File: src/rtl/cpu_pkg.sv
// Shared definitions for the accumulator/stack processor front end and control unit:
// instruction field positions, opcode codes and the fetch FSM encoding.
package cpu_pkg;

  localparam int OP_MSB   = 15;
  localparam int OP_LSB   = 11;
  localparam int FLAG_BIT = 10;
  localparam int IMM_W    = 10;
  localparam int OP_W     = OP_MSB - OP_LSB + 1;

  typedef enum logic [OP_W-1:0] {
    APUT = 5'b00000,
    SPUT = 5'b00001,
    SWAP = 5'b10111
  } opcodeT;

  typedef enum logic [1:0] {
    IDLE  = 2'd0,
    REQ   = 2'd1,
    STALL = 2'd2
  } fetchStateT;

endpackage

File: src/rtl/instr_fetch_unit_if.sv
// Bundle of the fetch unit's memory, issue and redirect handshakes.
// master = fetch unit, slave = memory/control side.
interface instr_fetch_unit_if #(
  parameter int PC_W = 16
);
  import cpu_pkg::*;

  logic            imem_req;
  logic [PC_W-1:0] imem_addr;
  logic            imem_ack;
  logic [15:0]     imem_rdata;

  logic            instr_valid;
  logic            instr_take;
  logic [OP_W-1:0] OPCODE;
  logic            flagbit;
  logic [IMM_W-1:0] imm;
  logic [PC_W-1:0] instr_pc;

  logic            redirect_valid;
  logic [PC_W-1:0] redirect_pc;

  modport master (
    output imem_req, imem_addr, instr_valid, OPCODE, flagbit, imm, instr_pc,
    input  imem_ack, imem_rdata, instr_take, redirect_valid, redirect_pc
  );

  modport slave (
    input  imem_req, imem_addr, instr_valid, OPCODE, flagbit, imm, instr_pc,
    output imem_ack, imem_rdata, instr_take, redirect_valid, redirect_pc
  );

endinterface

File: src/rtl/instr_fifo.sv
// Small power-of-two instruction buffer with push/pop/flush; head outputs read zero when empty.
module instr_fifo #(
  parameter int  WIDTH = 32,
  parameter int  DEPTH = 2,
  localparam int CNT_W = $clog2(DEPTH + 1),
  localparam int PTR_W = $clog2(DEPTH)
) (
  input  logic             CLK,
  input  logic             Reset,
  input  logic             push,
  input  logic             pop,
  input  logic             flush,
  input  logic [WIDTH-1:0] wrData,
  output logic [CNT_W-1:0] count,
  output logic             headValid,
  output logic [WIDTH-1:0] headData
);

  logic [WIDTH-1:0] mem [DEPTH];
  logic [PTR_W-1:0] wrPtr;
  logic [PTR_W-1:0] rdPtr;
  logic             doPop;

  assign headValid = (count != '0);
  assign doPop     = pop && headValid;
  assign headData  = headValid ? mem[rdPtr] : '0;

  // NOTE: sequential state uses non-blocking assignments so every flop samples pre-edge values.
  always_ff @(posedge CLK or negedge Reset) begin
    if (!Reset) begin
      wrPtr <= '0;
      rdPtr <= '0;
      count <= '0;
    end else if (flush) begin
      wrPtr <= '0;
      rdPtr <= '0;
      count <= '0;
    end else begin
      if (push)  wrPtr <= wrPtr + PTR_W'(1);
      if (doPop) rdPtr <= rdPtr + PTR_W'(1);
      if (push && !doPop)      count <= count + CNT_W'(1);
      else if (doPop && !push) count <= count - CNT_W'(1);
    end
  end

  // NOTE: storage is not reset; headValid masks stale entries, so a reset here only costs flops.
  always_ff @(posedge CLK) begin
    if (push && !flush) mem[wrPtr] <= wrData;
  end

endmodule

File: src/rtl/instr_fetch_unit.sv
// Instruction fetch front end: one outstanding imem request, DEPTH-entry buffer,
// and PC redirect with discard of a stale in-flight word.
module instr_fetch_unit
  import cpu_pkg::*;
#(
  parameter int              PC_W     = 16,
  parameter int              DEPTH    = 2,
  parameter logic [PC_W-1:0] RESET_PC = '0
) (
  input  logic                CLK,
  input  logic                Reset,
  instr_fetch_unit_if.master  bus
);

  localparam int               CNT_W  = $clog2(DEPTH + 1);
  localparam logic [CNT_W-1:0] DEPTH_C = CNT_W'(DEPTH);

  fetchStateT       state;
  logic             drop;
  logic             reqQ;
  logic [PC_W-1:0]  fetchPc;
  logic [PC_W-1:0]  addrQ;

  logic             push;
  logic             pop;
  logic             flush;
  logic [CNT_W-1:0] count;
  logic [CNT_W-1:0] countNext;
  logic             spaceNext;
  logic             headValid;
  logic [PC_W+15:0] headData;
  logic [PC_W-1:0]  targetPc;
  logic [PC_W-1:0]  ackPc;

  assign flush    = bus.redirect_valid;
  assign push     = (state == REQ) && bus.imem_ack && !drop && !flush;
  assign pop      = bus.instr_take && headValid && !flush;
  assign targetPc = {bus.redirect_pc[PC_W-1:1], 1'b0};
  // A discarded ack leaves fetchPc on the redirect target; a real ack advances it.
  assign ackPc    = drop ? fetchPc : fetchPc + PC_W'(2);

  // NOTE: every always_comb output gets a default first so no latch is inferred.
  always_comb begin
    countNext = count;
    if (flush)               countNext = '0;
    else if (push && !pop)   countNext = count + CNT_W'(1);
    else if (pop && !push)   countNext = count - CNT_W'(1);
  end

  assign spaceNext = (countNext < DEPTH_C);

  always_ff @(posedge CLK or negedge Reset) begin
    if (!Reset) begin
      state   <= IDLE;
      drop    <= 1'b0;
      reqQ    <= 1'b0;
      fetchPc <= RESET_PC;
      addrQ   <= RESET_PC;
    end else begin
      case (state)
        IDLE: begin
          state <= REQ;
          reqQ  <= 1'b1;
          if (flush) begin
            fetchPc <= targetPc;
            addrQ   <= targetPc;
          end else begin
            addrQ <= fetchPc;
          end
        end
        REQ: begin
          if (bus.imem_ack) begin
            drop <= 1'b0;
            if (flush) begin
              fetchPc <= targetPc;
              addrQ   <= targetPc;
            end else begin
              fetchPc <= ackPc;
              addrQ   <= ackPc;
              state   <= spaceNext ? REQ : STALL;
              reqQ    <= spaceNext;
            end
          end else if (flush) begin
            // Request already on the bus: keep it stable, discard its word later.
            fetchPc <= targetPc;
            drop    <= 1'b1;
          end
        end
        STALL: begin
          if (flush) begin
            fetchPc <= targetPc;
            addrQ   <= targetPc;
            state   <= REQ;
            reqQ    <= 1'b1;
          end else if (spaceNext) begin
            addrQ <= fetchPc;
            state <= REQ;
            reqQ  <= 1'b1;
          end
        end
        default: begin
          state <= IDLE;
          reqQ  <= 1'b0;
        end
      endcase
    end
  end

  instr_fifo #(
    .WIDTH (PC_W + 16),
    .DEPTH (DEPTH)
  ) u_fifo (
    .CLK       (CLK),
    .Reset     (Reset),
    .push      (push),
    .pop       (pop),
    .flush     (flush),
    .wrData    ({fetchPc, bus.imem_rdata}),
    .count     (count),
    .headValid (headValid),
    .headData  (headData)
  );

  assign bus.imem_req    = reqQ;
  assign bus.imem_addr   = addrQ;
  assign bus.instr_valid = headValid;
  assign bus.OPCODE      = headData[OP_MSB:OP_LSB];
  assign bus.flagbit     = headData[FLAG_BIT];
  assign bus.imm         = headData[IMM_W-1:0];
  assign bus.instr_pc    = headData[PC_W+15:16];

endmodule
File: src/flat_wrapper.sv
// flat-port wrapper written by rule: the top's interface ports become plain ports
module instr_fetch_unit_flat import cpu_pkg::*;
#(
  parameter int              PC_W     = 16,
  parameter int              DEPTH    = 2,
  parameter logic [PC_W-1:0] RESET_PC = '0
)
  (CLK, Reset, bus_imem_req, bus_imem_addr, bus_instr_valid, bus_OPCODE, bus_flagbit, bus_imm, bus_instr_pc, bus_imem_ack, bus_imem_rdata, bus_instr_take, bus_redirect_valid, bus_redirect_pc);
  instr_fetch_unit_if #(.PC_W(PC_W)) bus_i ();
  input  logic CLK;
  input  logic Reset;
  output wire logic [$bits(bus_i.imem_req)-1:0] bus_imem_req;
  output wire logic [$bits(bus_i.imem_addr)-1:0] bus_imem_addr;
  output wire logic [$bits(bus_i.instr_valid)-1:0] bus_instr_valid;
  output wire logic [$bits(bus_i.OPCODE)-1:0] bus_OPCODE;
  output wire logic [$bits(bus_i.flagbit)-1:0] bus_flagbit;
  output wire logic [$bits(bus_i.imm)-1:0] bus_imm;
  output wire logic [$bits(bus_i.instr_pc)-1:0] bus_instr_pc;
  input wire logic [$bits(bus_i.imem_ack)-1:0] bus_imem_ack;
  input wire logic [$bits(bus_i.imem_rdata)-1:0] bus_imem_rdata;
  input wire logic [$bits(bus_i.instr_take)-1:0] bus_instr_take;
  input wire logic [$bits(bus_i.redirect_valid)-1:0] bus_redirect_valid;
  input wire logic [$bits(bus_i.redirect_pc)-1:0] bus_redirect_pc;
  assign bus_imem_req = bus_i.imem_req;
  assign bus_imem_addr = bus_i.imem_addr;
  assign bus_instr_valid = bus_i.instr_valid;
  assign bus_OPCODE = bus_i.OPCODE;
  assign bus_flagbit = bus_i.flagbit;
  assign bus_imm = bus_i.imm;
  assign bus_instr_pc = bus_i.instr_pc;
  assign bus_i.imem_ack = bus_imem_ack;
  assign bus_i.imem_rdata = bus_imem_rdata;
  assign bus_i.instr_take = bus_instr_take;
  assign bus_i.redirect_valid = bus_redirect_valid;
  assign bus_i.redirect_pc = bus_redirect_pc;
  instr_fetch_unit #(.PC_W(PC_W), .DEPTH(DEPTH), .RESET_PC(RESET_PC)) u_core (.CLK(CLK), .Reset(Reset), .bus(bus_i));
endmodule
File: config.mk
export PLATFORM = asap7
export DESIGN_NAME = instr_fetch_unit_flat
export DESIGN_NICKNAME = d
export VERILOG_FILES = /design/src/rtl/cpu_pkg.sv /design/src/rtl/instr_fetch_unit_if.sv /design/src/rtl/instr_fifo.sv /design/src/rtl/instr_fetch_unit.sv /design/src/flat_wrapper.sv
export SDC_FILE = /design/constraint.sdc
export NUM_CORES = 1
export LEC_CHECK = 0
export BUFFER_PORTS_ARGS = -buffer_cell BUFx2_ASAP7_75t_R
export CORE_MARGIN = 1.2
export CORE_UTILIZATION = 39
export CORNER = TC
export DETAILED_ROUTE_END_ITERATION = 12
export PLACE_DENSITY_LB_ADDON = 0.12
export SLEW_MARGIN = 40
export SYNTH_ARGS = -nofsm -noshare
export SYNTH_HDL_FRONTEND = slang
export SYNTH_SLANG_ARGS = --single-unit
File: constraint.sdc
# times in ps, capacitances in fF
create_clock -name CLK -period 440 [get_ports CLK]
set_input_delay 22 -clock CLK [delete_from_list [all_inputs] [get_ports CLK]]
set_output_delay 22 -clock CLK [all_outputs]
set_load 0.5 [all_outputs]
==> results of run 1 <==
==> registers in the layout, summed over array words and instances (netlist names) <==
| register | count |
|---|---|
| u_core.u_fifo.wrPtr | 1 |
| u_core.u_fifo.count | 2 |
| u_core.u_fifo.rdPtr | 1 |
| u_core.drop | 1 |
| u_core.fetchPc | 16 |
| u_core.u_fifo.mem | 64 |
| u_core.state | 2 |
| u_core.bus.imem_addr | 16 |
==> worst max-delay path, cell delays in order, from the launching register on <==
cell         delay (ps)
DFFASRHQNx1         101
INVx4                29
AND3x1               35
AND5x1               50
OA31x2               51
NOR2x2               46
OA33x2               46
==> cell type report <==
cell class | instances | area (sq um)
tap | 104 | 3.033
timing repair buffer | 165 | 12.83
clock buffer | 12 | 1.910
fill | 1109 | 104.5
multi-input combinational | 402 | 40.27
clock inverter | 4 | 0.8456
tie | 39 | 1.706
sequential | 103 | 33.45
inverter | 70 | 3.120
==> metal layers <==
metal	global-route usage, %	vias up	wire length, um
M7	0	-	0
M4	1.622	70	115
M3	16.24	299	915
M1	-	2401	-
M6	0	0	0
M2	18.62	3472	760
M5	2.300	0	60
==> placed cells by master (no fill, tap or decap), drive strengths merged, types with 2 or more instances in the layout <==
master | synthesis | routed
OA21 | 47 | 47
OR2 | 3 | 3
AO22 | 2 | 2
DFFASRHQN | 39 | 39
OA211 | 36 | 36
TIEHI | 1 | 39
OR4 | 6 | 6
NOR2 | 28 | 28
OAI22 | 2 | 2
XNOR2 | 10 | 10
NAND2 | 63 | 63
NOR3 | 2 | 2
AND4 | 2 | 2
OA31 | 2 | 2
CKINVDC | 0 | 2
AO32 | 10 | 10
AO221 | 2 | 2
OR3 | 35 | 35
XOR2 | 2 | 2
AND3 | 18 | 18
INV | 70 | 72
BUF | 49 | 177
OAI21 | 13 | 13
AND2 | 28 | 28
DFFHQN | 64 | 64
OR5 | 2 | 2
AO21 | 68 | 68
AOI21 | 17 | 17
==> worst max-delay path by stage <==
| stage | start | end | slack, ps | cells after the start |
|---|---|---|---|---|
| after floorplan | u_core.state[0] | u_core.bus.imem_addr[13] | 110 | 8 |
| after global placement | u_core.state[0] | u_core.bus.imem_addr[4] | 82 | 6 |
| after detailed placement | u_core.state[0] | u_core.bus.imem_addr[4] | 79 | 6 |
| after CTS | u_core.state[0] | u_core.bus.imem_addr[4] | 73 | 6 |
| after global routing | u_core.state[0] | u_core.bus.imem_addr[4] | 57 | 6 |
| final | u_core.state[0] | u_core.bus.imem_addr[4] | 67 | 6 |
==> report_power, final <==
| part | leakage (nW) | switching, mW | internal (mW) |
|---|---|---|---|
| clock network | 3.23 | 0.104 | 0.0932 |
| logic | 52.9 | 0.104 | 0.126 |
| registers | 21.3 | 0.0393 | 0.359 |
==> per-stage QoR <==
| step | cells | setup WS [ps] | utilization [%] |
|---|---|---|---|
| after floorplan | 663 | 110.0 | - |
| after global placement | 820 | 81.53 | 44.38 |
| after detailed placement | 820 | 78.78 | 44.38 |
| after CTS | 891 | 73.44 | 47.73 |
| after global routing | 899 | 56.79 | 48.18 |
| final | 899 | 67.00 | 48.18 |
==> cell families after synthesis <==
logic type      Yosys count  synth area share, %
compound gates          201                26.23
simple gates            189                21.04
buf+inv                 119                9.044
flops                   103                41.24
xor+xnor                 12                2.391
other cells               1              0.05394
==> impl_results.md, run 1 <==
- RSZ-0062 raised after global routing: false
- Via count: 6242
- Max Fclk: 2.681 GHz
- Wire per inst: 2.060 um
- Slew @ Worst Pin: 154.5 ps
- Vias in the first global route: 5809
- Detailed placer's ending HPWL: 1260 um
- Clk slew on worst S/H paths: 33 ps
- Root Buffer: BUFx4
- Critical Path Sink Type: flop
- Diode count: 0
- Fin area: 97.16 sq um
- Remaining Overflow, GRT: 0
- WP data required: 503 ps
- Max Clock Skew: 5.039 ps
- R2R setup slack: 67 ps
- Detailed Routing Iterations Pass 1: 4
- Remaining antenna violation count: 0
- Nets@finish: 827
- Layout Area Growth over Synthesis: 19.81%
- Top cells by count, synth: AO21x1 (68), INVx1 (68), DFFHQNx1 (64)
- Post-Syn Instances: 625
- Avg Vias per Cell: 6.943
- R2R Path Start: u_core.state[0]
- Die Ht: 16.82 um
- Largest net degree at the start of global routing: 61
- DRT iter0 DRCs: 174
- Num Clock Sinks: 103
- Hold Crit Depth: 5
- Max-cap violations: 0
- H-tree level count: 3
- Final wirelength: 1852 um
- Tmin final: 373.0 ps
- Io pins: 87
- DP Area: 89.49 sq um
- Clock latency on the worst-skew pair: 68 ps
- Slew Viols, Final: 0
- Die Wd: 16.82 um
- R2r endpoint: u_core.bus.imem_addr[4]
- RePlAce Congestion: 0.5513
- Sequential cell area fraction in the yosys report: 41.24%
- Synth top area share: 23.01%
- # hold bufs at CTS: 55
- Post-CTS Setup Inserts: 0
- Final Cycle Share: 84.77%
- Mapped cell area: 81.09 sq um
- Seq cells post-synth: 103
- Clock tree buffer depth: 2
- Synth top area cells: DFFHQNx1 (23%), DFFASRHQNx1 (18%), AO21x1 (7.3%)
- Initial Utilization: 40.21%
- PortBufs: 85
- Remaining DRCs: 0
- Worst setup SP type: flop
- Status: finished clean
- Syn. warnings: 1
- Final hold vios: 0
- Hold endpoint: u_core.bus.imem_addr[13]
- Hold/Removal Path Class: in -> reg
- # rows: 52
- Critical Path AT: 436 ps
- P per Cell Area: 8493 nW/um^2
- Peak VDD IR: 2.445 mV
- TritonCTS clock tree: built
- Largest area contributor in the netlist: DFFHQNx1
- Setup TNS: 0 ps
- Critical path fanouts, max: 16
- CTS Buf Count: 9
- Crit Path Category: reg -> reg
- WHS: 4.035 ps
- Ys async rst share: 37.86%
- Synth unique cells: 40
- Resized Gates After CTS: 0
- Layout cell share with drive strength beyond 1: 39.75%
- Worst-case reg-to-reg path depth: 6
- Syn Area/Cell: 0.1298 sq um
- Setup Viol. Count Final: 0
- Max_slew headroom: 51.73%
- Total track usage: 7.992%
- First-pass GRT wire length: 2918 um
- Hold Startpoint: bus_redirect_pc[13]
- Die Area: 282.9 sq um
- Total power: 0.8252 mW
- Core Area: 201.7 sq um
- Static Leakage: 77.50 nW
- Most common flop cell mapped by yosys: DFFHQNx1
Note: power is estimated with default switching activity, not from simulation.
==> run 2, diff against run 1 <==
--- a/config.mk
+++ b/config.mk
@@ -5,6 +5,7 @@
 export SDC_FILE = /design/constraint.sdc
 export NUM_CORES = 1
 export LEC_CHECK = 0
+export ABC_AREA = 1
 export BUFFER_PORTS_ARGS = -buffer_cell BUFx2_ASAP7_75t_R
 export CORE_MARGIN = 1.2
 export CORE_UTILIZATION = 39
==> constraint.sdc (replaced) <==
# times in ps, capacitances in fF
create_clock -name CLK -period 355 [get_ports CLK]
set_input_delay 17.75 -clock CLK [delete_from_list [all_inputs] [get_ports CLK]]
set_output_delay 17.75 -clock CLK [all_outputs]
set_load 0.5 [all_outputs]
==> run 2 against run 1 <==
  * Critical path depth is 1 higher
  * Combinational power is 120% higher
  * Clock-buffer cell count is 1 lower
  * Synthesized area is 9.1% higher
  * Clock power is 11% higher
  * Final cell count is 13% higher
  * Critical endpoint is now u_core.u_fifo.mem[1][14]
  * Largest power group unchanged
  * Highest routed layer unchanged
==> impl_results.md, run 2 <==
- Most common flop cell mapped by yosys: DFFHQNx1
- CTS Buf Count: 9
- Max reg flops: 64
- Wire per inst: 1.932 um
- Via count: 6649
- Nets@finish: 942
- P per Cell Area: 12170 nW/um^2
- Final Cycle Share: 95.01%
- Max Fclk: 2.965 GHz
- Detailed placer's ending HPWL: 1389 um
- Diode count: 0
- DRT iter0 DRCs: 101
- Total track usage: 7.968%
- Num Clock Sinks: 103
- Syn. warnings: 1
- Clock latency on the worst-skew pair: 69 ps
- Largest net degree at the start of global routing: 37
- Syn Area/Cell: 0.1204 sq um
- Hold/Removal Path Class: in -> reg
- H-tree level count: 3
- Status: finished clean
- Layout cell share with drive strength beyond 1: 34.51%
- Most frequent cells in the layout: BUFx2 (145), INVx1 (114), OA21x2 (87)
- PortBufs: 85
- Largest area contributor in the netlist: DFFHQNx1
- Slew Viols, Final: 0
- Max-cap violations: 0
- Mapped cell area: 88.47 sq um
- Root Buffer: BUFx4
- WP data required: 409 ps
- Max_slew headroom: 51.49%
- Reg with most FFs: u_core.u_fifo.mem
- Io pins: 87
- Synth top area cells: DFFHQNx1 (21%), DFFASRHQNx1 (17%), OA21x2 (10%)
- Seq cells post-synth: 103
- Commonest non-fill, non-tap cell in the layout: BUFx2
- Setup Viol. Count Final: 0
- Tmin final: 337.3 ps
- Max Clock Skew: 5.660 ps
- Static Leakage: 83.30 nW
- Clock tree buffer depth: 2
- Remaining antenna violation count: 0
- Total power: 1.279 mW
- Top cells by count, synth: INVx1 (114), OA21x2 (87), AO21x1 (84)
- Critical path fanouts, max: 31
- Sequential cell area fraction in the yosys report: 37.80%
- Die Ht: 17.46 um
- Final wirelength: 1971 um
- Critical Path Sink Type: flop
- Crit Path Category: reg -> reg
- Layout Area Growth over Synthesis: 18.80%
- WHS: 3.832 ps
- Top-count cell post-synth: INVx1
- Die Area: 304.9 sq um
- Synth top area share: 21.09%
- RePlAce Congestion: 0.5662
- Peak VDD IR: 3.582 mV
- Die Wd: 17.46 um
- Slew @ Worst Pin: 155.2 ps
- Initial Utilization: 39.69%
- Detailed Routing Iterations Pass 1: 4
- Critical Path AT: 391 ps
- Synth unique cells: 34
- Core Area: 222.9 sq um
- Avg Vias per Cell: 6.519
- Remaining Overflow, GRT: 0
- Remaining DRCs: 0
- First-pass GRT wire length: 3142 um
- Vias in the first global route: 6240
- Setup TNS: 0 ps
- # rows: 55
- Worst setup SP type: flop
- Final hold vios: 0
- Post-Syn Instances: 735
- RSZ-0062 raised after global routing: false
- Clk slew on worst S/H paths: 33 ps
- Ys async rst share: 37.86%
- TritonCTS clock tree: built
## run 2: cell types whose count changed after synthesis, sizes merged, moves of 8 or more
cell   previous run  this run
AND3             18        37
AO21             68        84
AO32             10         2
AOI21            17        32
INV              70       119
NOR2             28        79
OA21             47        87
OA211            36         0
OAI21            13        33
OR3              35         4
XNOR2            10         0
## run 2: worst paths after layout
path	start	to	slack, ps	depth (start not counted)
setup / recovery	u_core.state[1]	u_core.u_fifo.mem[1][14]	18	7
hold / removal	bus_redirect_pc[8]	u_core.fetchPc[8]	4	5
setup reg to reg	u_core.state[1]	u_core.u_fifo.mem[1][14]	18	7
hold reg to reg	u_core.u_fifo.mem[1][7]	u_core.u_fifo.mem[1][7]	51	1
max in group asynchronous	Reset	u_core.u_fifo.wrPtr	280	5
min in group asynchronous	Reset	u_core.state[0]	8	5
## run 2: worst max-delay path: stages (launching register included)
cell	delay [ps]
DFFASRHQNx1	93
NAND3x2	34
BUFx3	38
OR3x1	47
BUFx6f	43
NOR2x1	18
BUFx2	23
AOI21x1	11
## run 2: area by class of cell
cell class,count,area [sq um]
clock inverters,5,1.108
flip-flops and latches,103,33.45
clock buffers,11,1.473
fillers,1244,117.8
repair buffers,170,12.99
well taps,110,3.208
inverters,119,5.380
multi-input cells,463,45.80
tie cells,39,1.706
## run 2: kinds of logic (layout without fill, tap and decap cells)
family	after synthesis	count (layout)	synth area share [%]
AOI/OAI and AO/OA	246	246	28.43
xor gates and xnor gates	1	1	0.1813
other	1	39	0.04944
buffers and inverters	168	305	10.38
and+or+nand+nor	216	216	23.15
DFF	103	103	37.80
## run 2: power by group
| part | switching, mW | internal [mW] |
|---|---|---|
| clock network | 0.130 | 0.0887 |
| logic | 0.250 | 0.245 |
| registers | 0.0603 | 0.505 |
| total | 0.440 | 0.839 |
## run 2: metal layers
layer  part of all wire [%]  routed length (um)  GRT usage [%]  up-vias
M7                        0                   0              0        -
M6                        0                   0              0        0
M5                      2.1                  41          1.863        0
M4                      7.8                 154          1.887       50
M3                       47                 924          15.46      338
M2                       43                 850          19.67     3610
M1                        -                   -              -     2651
## run 2: metrics by stage
step                worst slack (ps)  instances  cell area, sq um  utilization (%)
floorplan                      53.47        773             90.13                -
global placement               22.87        944             98.15            44.03
detailed placement             19.54        944             98.15            44.03
CTS                            17.74       1020             105.1            47.15
global route                   2.970       1020             105.1            47.15
finish                         17.70       1020             105.1            47.15
## run 2: what timing repair did
action / in CTS / in global routing
resized for setup: 0 / 0
endpoints found under the hold margin: 79 / 0
hold buffers: 60 / 0
setup buffers: 0 / 0
